## config.mk

```make
export PLATFORM = asap7
export DESIGN_NAME = call_request_scheduler
export DESIGN_NICKNAME = d
export VERILOG_FILES = /design/src/rtl/lift_pkg.sv /design/src/rtl/call_request_scheduler_btn_sync_edge.sv /design/src/rtl/call_request_scheduler.sv
export SDC_FILE = /design/constraint.sdc
export NUM_CORES = 1
export LEC_CHECK = 0
export BUFFER_PORTS_ARGS = -buffer_cell BUFx2_ASAP7_75t_R
export CAP_MARGIN = 25
export CORE_ASPECT_RATIO = 1.4
export CORE_MARGIN = 1
export CORE_UTILIZATION = 50
export CORNER = WC
export CTS_BUF_LIST = BUFx4_ASAP7_75t_R BUFx8_ASAP7_75t_R
export DETAILED_ROUTE_END_ITERATION = 10
export PLACE_DENSITY = 0.71
export SYNTH_ARGS = -nofsm -noshare
export SYNTH_HDL_FRONTEND = slang
export SYNTH_SLANG_ARGS = --single-unit
export TNS_END_PERCENT = 30
```

## constraint.sdc

```tcl
# times in ps, capacitances in fF
create_clock -name clk -period 550 [get_ports clk]
set_clock_uncertainty 15 [all_clocks]
set_input_delay 55 -clock clk [delete_from_list [all_inputs] [get_ports clk]]
set_output_delay 55 -clock clk [all_outputs]
set_load 1 [all_outputs]
```

## src/rtl/lift_pkg.sv

```systemverilog
`default_nettype none
// ============================================================================
// Module      : lift_pkg
// Description : Shared types and constants for the lift call scheduler.
// Revision    : 1.0 - initial release
// ============================================================================
package lift_pkg;
  localparam int NFLOORS = 8;
  localparam int FLOOR_W = 3;

  typedef logic [FLOOR_W-1:0] floor_t;

  typedef enum logic [1:0] {
    IDLE  = 2'd0,
    PICK  = 2'd1,
    OFFER = 2'd2,
    SENT  = 2'd3
  } sched_state_t;

  typedef enum logic {
    DIR_UP = 1'b0,
    DIR_DN = 1'b1
  } dir_t;
endpackage
`default_nettype wire

```

## src/rtl/call_request_scheduler_btn_sync_edge.sv

```systemverilog
`default_nettype none
// ============================================================================
// Module      : btn_sync_edge
// Description : Multi-stage synchronizer for raw asynchronous buttons followed
//               by a rising-edge detector producing one-cycle pulses.
// Revision    : 1.0 - initial release
// ============================================================================
module btn_sync_edge #(
  parameter int WIDTH       = 8,
  parameter int SYNC_STAGES = 2
) (
  input  logic             clk,
  input  logic             reset,
  input  logic [WIDTH-1:0] btn_async,
  output logic [WIDTH-1:0] rise
);

  logic [WIDTH-1:0] r_sync [SYNC_STAGES];
  logic [WIDTH-1:0] r_prev;

  // Shift raw buttons through the synchronizer and remember the last stable value
  always_ff @(posedge clk or negedge reset) begin
    if (!reset) begin
      for (int i = 0; i < SYNC_STAGES; i++) begin
        r_sync[i] <= '0;
      end
      r_prev <= '0;
    end else begin
      r_sync[0] <= btn_async;
      for (int i = 1; i < SYNC_STAGES; i++) begin
        r_sync[i] <= r_sync[i-1];
      end
      r_prev <= r_sync[SYNC_STAGES-1];
    end
  end

  // A held button produces a single pulse, so it cannot re-arm a served call
  assign rise = r_sync[SYNC_STAGES-1] & ~r_prev;

endmodule
`default_nettype wire

```

## src/rtl/call_request_scheduler.sv

```systemverilog
`default_nettype none
// ============================================================================
// Module      : call_request_scheduler
// Description : Latches cab/hall calls, clears them on door-open service and
//               issues one target floor at a time in SCAN order over a
//               valid/ready handshake.
// Revision    : 1.0 - initial release
// ============================================================================
module call_request_scheduler #(
  parameter int NFLOORS     = 8,
  parameter int FLOOR_W     = 3,
  parameter int SYNC_STAGES = 2
) (
  input  logic               clk,
  input  logic               reset,
  input  logic [NFLOORS-1:0] cab_btn,
  input  logic [NFLOORS-1:0] hall_up_btn,
  input  logic [NFLOORS-1:0] hall_dn_btn,
  input  logic [FLOOR_W-1:0] current_floor,
  input  logic [1:0]         door,
  input  logic               emergency_stop,
  output logic [FLOOR_W-1:0] req_floor,
  output logic               req_valid,
  input  logic               req_ready,
  output logic [NFLOORS-1:0] pending
);
  import lift_pkg::*;

  // No hall-up call exists at the top floor, no hall-down call at the bottom
  localparam logic [NFLOORS-1:0] c_UP_VALID = ~({{(NFLOORS-1){1'b0}}, 1'b1} << (NFLOORS-1));
  localparam logic [NFLOORS-1:0] c_DN_VALID = ~{{(NFLOORS-1){1'b0}}, 1'b1};

  logic [NFLOORS-1:0] w_cab_rise;
  logic [NFLOORS-1:0] w_up_rise;
  logic [NFLOORS-1:0] w_dn_rise;
  logic [NFLOORS-1:0] r_cab_q;
  logic [NFLOORS-1:0] r_up_q;
  logic [NFLOORS-1:0] r_dn_q;
  logic [NFLOORS-1:0] w_clr_mask;
  logic [NFLOORS-1:0] w_pending;
  logic [NFLOORS-1:0] w_between;
  logic               w_preempt;
  logic [FLOOR_W:0]   w_sel;
  sched_state_t       r_state;
  dir_t               r_dir;
  logic               r_estop_d;

  btn_sync_edge #(.WIDTH(NFLOORS), .SYNC_STAGES(SYNC_STAGES)) u_cab_sync (
    .clk(clk), .reset(reset), .btn_async(cab_btn), .rise(w_cab_rise)
  );
  btn_sync_edge #(.WIDTH(NFLOORS), .SYNC_STAGES(SYNC_STAGES)) u_up_sync (
    .clk(clk), .reset(reset), .btn_async(hall_up_btn), .rise(w_up_rise)
  );
  btn_sync_edge #(.WIDTH(NFLOORS), .SYNC_STAGES(SYNC_STAGES)) u_dn_sync (
    .clk(clk), .reset(reset), .btn_async(hall_dn_btn), .rise(w_dn_rise)
  );

  // SCAN target choice; result is {new_dir, target}. Falls back to the current
  // floor only when nothing is pending above or below it.
  function automatic logic [FLOOR_W:0] f_select(
    input logic [NFLOORS-1:0] p,
    input logic [FLOOR_W-1:0] cur,
    input dir_t               dir
  );
    logic               above_hit;
    logic               below_hit;
    logic [FLOOR_W-1:0] above_f;
    logic [FLOOR_W-1:0] below_f;
    logic [FLOOR_W-1:0] tgt;
    logic               new_dir;
    above_hit = 1'b0;
    below_hit = 1'b0;
    above_f   = cur;
    below_f   = cur;
    // Descending scan so the last hit is the lowest floor above
    for (int i = NFLOORS-1; i >= 0; i--) begin
      if (p[i] && (i > int'(cur))) begin
        above_hit = 1'b1;
        above_f   = FLOOR_W'(i);
      end
    end
    // Ascending scan so the last hit is the highest floor below
    for (int i = 0; i < NFLOORS; i++) begin
      if (p[i] && (i < int'(cur))) begin
        below_hit = 1'b1;
        below_f   = FLOOR_W'(i);
      end
    end
    tgt     = cur;
    new_dir = dir;
    if (dir == DIR_UP) begin
      if (above_hit) begin
        tgt = above_f;
      end else if (below_hit) begin
        tgt     = below_f;
        new_dir = DIR_DN;
      end
    end else begin
      if (below_hit) begin
        tgt = below_f;
      end else if (above_hit) begin
        tgt     = above_f;
        new_dir = DIR_UP;
      end
    end
    return {new_dir, tgt};
  endfunction

  assign w_clr_mask = (door == 2'd1) ? ({{(NFLOORS-1){1'b0}}, 1'b1} << current_floor) : '0;
  assign w_pending  = r_cab_q | r_up_q | r_dn_q;
  assign pending    = w_pending;
  assign w_sel      = f_select(w_pending, current_floor, r_dir);

  // Floors strictly between the cab and the committed target, in travel direction
  always_comb begin
    w_between = '0;
    for (int i = 0; i < NFLOORS; i++) begin
      if (r_dir == DIR_UP) begin
        w_between[i] = (i > int'(current_floor)) && (i < int'(req_floor));
      end else begin
        w_between[i] = (i < int'(current_floor)) && (i > int'(req_floor));
      end
    end
  end

  assign w_preempt = |(w_pending & w_between);

  // Latch call edges; service clear at the open-door floor wins over a new edge
  always_ff @(posedge clk or negedge reset) begin
    if (!reset) begin
      r_cab_q <= '0;
      r_up_q  <= '0;
      r_dn_q  <= '0;
    end else begin
      r_cab_q <= (r_cab_q | w_cab_rise) & ~w_clr_mask;
      r_up_q  <= (r_up_q | (w_up_rise & c_UP_VALID)) & ~w_clr_mask;
      r_dn_q  <= (r_dn_q | (w_dn_rise & c_DN_VALID)) & ~w_clr_mask;
    end
  end

  // Scheduler FSM with registered request outputs; req_floor doubles as target
  always_ff @(posedge clk or negedge reset) begin
    if (!reset) begin
      r_state   <= IDLE;
      r_dir     <= DIR_UP;
      r_estop_d <= 1'b0;
      req_floor <= '0;
      req_valid <= 1'b0;
    end else begin
      r_estop_d <= emergency_stop;
      if (emergency_stop) begin
        req_valid <= 1'b0;
        // A request already accepted on this edge still counts as sent
        if (r_state == OFFER) begin
          r_state <= req_ready ? SENT : PICK;
        end
      end else if (r_estop_d) begin
        // Re-evaluate the target right after an emergency release
        req_valid <= 1'b0;
        r_state   <= PICK;
      end else begin
        case (r_state)
          IDLE: begin
            if (|w_pending) begin
              r_state <= PICK;
            end
          end
          PICK: begin
            if (|w_pending) begin
              req_floor <= w_sel[FLOOR_W-1:0];
              r_dir     <= dir_t'(w_sel[FLOOR_W]);
              req_valid <= 1'b1;
              r_state   <= OFFER;
            end else begin
              r_state <= IDLE;
            end
          end
          OFFER: begin
            if (req_ready) begin
              req_valid <= 1'b0;
              r_state   <= SENT;
            end
          end
          SENT: begin
            if (!w_pending[req_floor] || w_preempt) begin
              r_state <= PICK;
            end
          end
          default: begin
            req_valid <= 1'b0;
            r_state   <= IDLE;
          end
        endcase
      end
    end
  end

endmodule
`default_nettype wire

```

==> qor.txt, run 1 <==
Total core area: 117 µm²
F_max: 2010 MHz
Routed Antenna Nets: 0
Hold Fails Final Rpt: 1
# Post-CTS Setup Buffers: 0
# setup viols final: 0
Worst-Margin Slew: 273 ps
DRC viols: 0
Largest family of logic cells by synthesized area: simple AND/OR/NAND/NOR gates
Number of global-route vias before repair: 3878
Worst EP required: 597 ps
Power per standard cell area: 4080 nW/µm²
DR pass1 iterations: 4
DR WL M3: 564 µm
Nets: 602
Yosys warns: 1
Starting Density: 51.6%
# diodes: 0
Avg Cell Area, Syn: 0.170 µm²
Final cycle utilization of the critical path: 90.3%
CTS clk-pin slew, worst paths: 46 ps
Max VDD drop: 1410 µV
Cell Rows: 47
Vias per cell: 5.92
Fraction of the mapped netlist area in compound gates: 15.3%
RSZ-0062 raised after global routing: no
Ports: 45
Layout cell share with drive strength beyond 1: 29.3%
Routed WL: 1.02 mm
Status: complete, but fails checks
Slew Viols, Final: 0
H-tree depth: 3
Num CTS Buffers: 9
CTS tree: done
CP startpoint kind: flop
First-pass GRT wire length: 1.70 mm
Crit path max fanout: 5
Hold Crit Class: in -> async
Adder-cell share of the synthesized area: 0%
P&R area growth vs syn: 27.3%
Critical path class: reg -> reg
Fraction of registers with async set/reset: 100%
Clock latency on the worst-skew pair: 96 ps
Gr usage total: 7.81%
Vias post-DR: 3952
WHS: -2.60 ps
XOR/XNOR Fraction of Synth Area: 0%
Setup TNS Final: 0 ps
Seq/Total Area, Yosys: 61.5%
Area leader, netlist: DFFASRHQNx1
Maximum clock path buffer count: 2
WL/cell: 1.53 µm
Synth Instances: 355
M2 wire length: 331 µm
Final min period: 497 ps
Chip width: 11.3 µm
Post-DP HPWL: 735 µm
M4 wire len: 73 µm
Number of synthesized register bits: 98
Synthesized cell area: 60.4 µm²
Max-cap check violation count: 0
Post-synth top area share: 61.5%
IO Port Bufs: 42
Initial DRC count: 155
Synth area leaders: DFFASRHQNx1 (61%), AOI21x1 (5.6%), NAND2x1 (4.3%), INVx1 (4.3%), AND3x1 (2.6%)
Max-slew headroom: 14.5%
Die Area: 169 µm²
Most used DFF post-synth: DFFASRHQNx1
GRT overflow: 0
Chip height: 15.0 µm
Arrival time worst endpoint: 544 ps
Lkg Pwr: 0.620 µW
Crit. End Element: flop
GP Congestion: 0.592
Simple-gate portion of the synthesized area: 16.7%
CTS Root Cell: BUFx4
Post-CTS Resized: 0
Largest net degree at the start of global routing: 70
Failing checks: negative hold slack
Cell variety after synth: 38
CTS sink count: 98
## stage by stage
| step | area (µm²) | util, % | total power, µW | instances | setup slack [ps] |
|---|---|---|---|---|---|
| finish | 77.0 | 65.7 | 314 | 668 | 53.2 |
| global route | 77.0 | 65.7 | 324 | 668 | 35.1 |
| CTS | 77.0 | 65.7 | 314 | 668 | 52.4 |
| detailed placement | 69.8 | 59.6 | 221 | 582 | 59.7 |
| global placement | 69.8 | 59.6 | 220 | 582 | 65.8 |
| floorplan | 64.7 | - | 209 | 452 | 94.0 |
## Yosys cell counts, types with 8 or more instances
cell type,count
INVx1,59
AND2x2,12
OA21x2,8
DFFASRHQNx1,98
AO21x1,9
AOI21x1,29
NOR2x1,9
AND3x1,18
NAND2x1,30
## layer usage
layer / track usage, % / share of wire [%] / vias up
M7: 0 / 0 / -
M6: 0 / 0 / 0
M5: 3.28 / 5.0 / 0
M4: 2.20 / 7.1 / 49
M3: 17.2 / 55 / 190
M2: 15.3 / 32 / 2199
M1: - / - / 1514
## kinds of logic after synthesis
group           count (synthesis)
compound gates                 77
buf+inv                        74
flops                          98
other cells                     1
simple gates                  105
## registers in the layout, indices dropped and copies added, names as in the netlist
signal and flops:
r_dn_q 8, r_state 2, u_dn_sync.r_sync 14, u_cab_sync.r_sync 16, r_dir 1, u_dn_sync.r_prev 7, u_cab_sync.r_prev 8, u_up_sync.r_prev 7
r_cab_q 8, req_floor 3, r_up_q 8, r_estop_d 1, req_valid 1, u_up_sync.r_sync 14
## layout by cell type (no fill, tap or decap), types with 3 or more instances in the layout
cell type and n:
INVx2 5, INVx1 59, INVx4 3, AOI211x1 4, NOR3x1 3, AO32x1 7
NOR2x1 9, AO21x1 9, OAI21x1 7, OR4x1 6, DFFASRHQNx1 98, NAND2x1 30
BUFx4 11, BUFx2 113, OR3x1 7, AOI21x1 29, OR5x1 3, AND5x1 3
OA21x2 8, AND4x1 7, AND3x1 18, AO221x1 3, AND2x2 12, TIEHIx1 98
## what timing repair did
item	in CTS	in global routing
hold endpoints to repair	89	0
setup endpoints to repair	0	0
hold buffers	70	0
## worst paths after layout
kind | depth (start not counted) | end | slack (ps) | from
max | 7 | req_floor[0]$_DFFE_PN0P_ | 53 | r_up_q[4]$_DFF_PN0_
min | 2 | req_valid$_DFFE_PN0P_ | -3 | reset
max reg2reg | 7 | req_floor[0]$_DFFE_PN0P_ | 53 | r_up_q[4]$_DFF_PN0_
min reg2reg | 1 | u_cab_sync.r_sync[6]$_DFF_PN0_ | 46 | u_cab_sync.r_sync[14]$_DFF_PN0_
max in group asynchronous | 3 | r_dn_q[4]$_DFF_PN0_ | 329 | reset
min in group clk | 3 | r_up_q[0]$_DFF_PN0_ | 12 | door[0]
## layout make-up
type	count	area, µm²
Timing Repair Buffer	116	8.51
Multi-Input combinational cell	182	19.3
Inverter	64	2.87
Tap cell	94	2.74
Fill cell	643	40.2
Clock buffer	10	1.02
Tie cell	98	4.29
Sequential cell	98	37.1
Clock inverter	6	1.04
## critical path, cell delays in order, from the launching register on
cell and delay (ps):
DFFASRHQNx1 101, AND3x1 71, INVx2 32, AO222x2 77, AOI211x1 40, OAI21x1 39, OA211x2 66, AOI211x1 22
## power breakdown
| part | switching, µW | internal, µW |
|---|---|---|
| Combinational | 31.0 | 30.1 |
| Sequential | 13.6 | 149 |
| Clock | 58.0 | 31.5 |
| Total | 103 | 211 |
Note: power is estimated with default switching activity, not from simulation.
==> run 2: changes to the inputs <==
--- a/config.mk
+++ b/config.mk
@@ -14,6 +14,7 @@
 export CTS_BUF_LIST = BUFx4_ASAP7_75t_R BUFx8_ASAP7_75t_R
 export DETAILED_ROUTE_END_ITERATION = 10
 export PLACE_DENSITY = 0.71
+export SLEW_MARGIN = 10
 export SYNTH_ARGS = -nofsm -noshare
 export SYNTH_HDL_FRONTEND = slang
 export SYNTH_SLANG_ARGS = --single-unit
==> constraint.sdc (replaced) <==
# times in ps, capacitances in fF
create_clock -name clk -period 610 [get_ports clk]
set_clock_uncertainty 15 [all_clocks]
set_input_delay 61 -clock clk [delete_from_list [all_inputs] [get_ports clk]]
set_output_delay 61 -clock clk [all_outputs]
set_load 1 [all_outputs]
==> qor.txt, run 2 (synthesis results as in run 1) <==
Ports: 45
Fillers: 646
Max-slew headroom: 38.6%
DRC viols: 0
Max-cap check violation count: 0
Starting Density: 51.6%
R2R cell count: 7
DR pass1 iterations: 4
R2r startpoint: r_up_q[4]$_DFF_PN0_
Die Area: 169 µm²
Post-Layout Cell Count: 665
Arrival time worst endpoint: 547 ps
IO Port Bufs: 42
Tot Pwr: 285 µW
Hold Crit Class: in -> async
Setup crit end: req_floor[0]$_DFFE_PN0P_
Layout cell share with drive strength beyond 1: 28.9%
Placed Cells: 580
Crit path max fanout: 7
GP Congestion: 0.577
CTS sink count: 98
Post-DP HPWL: 705 µm
Routed WL: 980 µm
Clock latency on the worst-skew pair: 94 ps
H-tree depth: 3
Final min period: 504 ps
Num CTS Buffers: 9
DR WL M3: 543 µm
Chip height: 15.0 µm
# diodes: 0
Worst path max stage delay: 101 ps
CTS clk-pin slew, worst paths: 43 ps
Cell Rows: 47
Largest registers: u_cab_sync.r_sync (16), u_dn_sync.r_sync (14), u_up_sync.r_sync (14)
Status: finished clean
WHS: 2.40 ps
Nets: 599
Worst reg2reg setup slack: 106 ps
Slew Viols, Final: 0
Maximum clock path buffer count: 2
GRT overflow: 0
CP startpoint kind: flop
Vias per cell: 5.91
RSZ-0062 raised after global routing: no
Top reg by flops: u_cab_sync.r_sync
CTS Root Cell: BUFx4
First-pass GRT wire length: 1.64 mm
# setup viols final: 0
Highest metal used: M5
Total core area: 117 µm²
Setup TNS Final: 0 ps
R2r endpoint: req_floor[0]$_DFFE_PN0P_
Max VDD drop: 1580 µV
P&R area growth vs syn: 26.5%
F_max: 1990 MHz
CTS tree: done
CP Cell Sequence: AND3x1 > INVx2 > OR4x1 > OAI21x1 > AO221x1 > NOR2x1 > AOI211x1
Initial DRC count: 115
Lkg Pwr: 0.621 µW
Commonest cells after routing, fill and taps aside: BUFx2 (111), DFFASRHQNx1 (98), TIEHIx1 (98)
Vias post-DR: 3928
Power per standard cell area: 3720 nW/µm²
# Post-CTS Setup Buffers: 0
Worst EP required: 654 ps
M4 wire len: 75 µm
Commonest non-fill, non-tap cell in the layout: BUFx2
Number of global-route vias before repair: 3714
Chip width: 11.3 µm
Post-CTS Resized: 0
Gr usage total: 7.56%
WL/cell: 1.47 µm
Critical path class: reg -> reg
M2 wire length: 315 µm
Worst Setup SP: r_up_q[4]$_DFF_PN0_
Worst-Margin Slew: 196 ps
Crit. End Element: flop
Hold Fails Final Rpt: 0
Final Util: 65.3%
Largest net degree at the start of global routing: 54
Final cycle utilization of the critical path: 82.6%
Routed Antenna Nets: 0
CP max-delay cell: DFFASRHQNx1
Max reg flops: 16
## run 2: cell types whose count changed in the layout (fill, tap and decap cells not counted), moves of 2 or more
cell / change
BUFx2: -2
BUFx3: -2
BUFx8: +2
CKINVDCx6p67: -2
INVx4: -3
## run 2: metal layers
| layer | GRT usage, % | vias up |
|---|---|---|
| M7 | 0 | - |
| M6 | 0 | 0 |
| M5 | 3.38 | 0 |
| M4 | 2.32 | 40 |
| M3 | 16.4 | 180 |
| M2 | 14.7 | 2200 |
| M1 | - | 1508 |
## run 2: timing repair
action	4_1_cts	5_1_grt
endpoints found under the hold margin	76	0
endpoints found under the setup margin	0	0
hold buffers	69	0
## run 2: worst min path at each step
stage | slack [ps] | end | cells past startpoint | startpoint
2_1_floorplan | 18 | r_cab_q[0]$_DFF_PN0_ | 0 | reset
3_3_place_gp | 52 | u_up_sync.r_sync[0]$_DFF_PN0_ | 1 | u_up_sync.r_sync[8]$_DFF_PN0_
3_5_place_dp | 53 | u_dn_sync.r_sync[2]$_DFF_PN0_ | 1 | u_dn_sync.r_sync[10]$_DFF_PN0_
4_1_cts | 5 | r_state[0]$_DFFE_PN0P_ | 2 | reset
5_1_grt | 3 | r_state[0]$_DFFE_PN0P_ | 2 | reset
6_report | 2 | req_valid$_DFFE_PN0P_ | 2 | reset
## run 2: cell type report
type,instances,area [µm²],share of cell area [%]
Inverter,64,2.87,3.76
Tie cell,98,4.29,5.60
Timing Repair Buffer,113,8.34,10.9
Clock inverter,3,0.277,0.362
Tap cell,94,2.74,3.58
Sequential cell,98,37.1,48.6
Multi-Input combinational cell,182,19.3,25.3
Clock buffer,13,1.47,1.93
## run 2: stage by stage
| stage | instance area, µm² | setup slack (ps) |
|---|---|---|
| 5_1_grt | 76.5 | 90.1 |
| 6_report | 76.5 | 106 |
| 2_1_floorplan | 64.7 | 154 |
| 3_5_place_dp | 69.7 | 113 |
| 3_3_place_gp | 69.7 | 115 |
| 4_1_cts | 76.5 | 108 |
## run 2: power by group
part / switching, µW / total, µW / internal, µW
combinational: 27.5 / 54.7 / 26.9
clock: 46.8 / 83.0 / 36.2
sequential: 12.1 / 147 / 134
total: 86.3 / 285 / 198
## run 2: worst max-delay path, delay by kind of cell, from the launching register on
kind	cells	cell delay (ps)
and+or+nand+nor	3	173
AOI/OAI and AO/OA	3	146
DFF	1	101
buffers and inverters	1	31
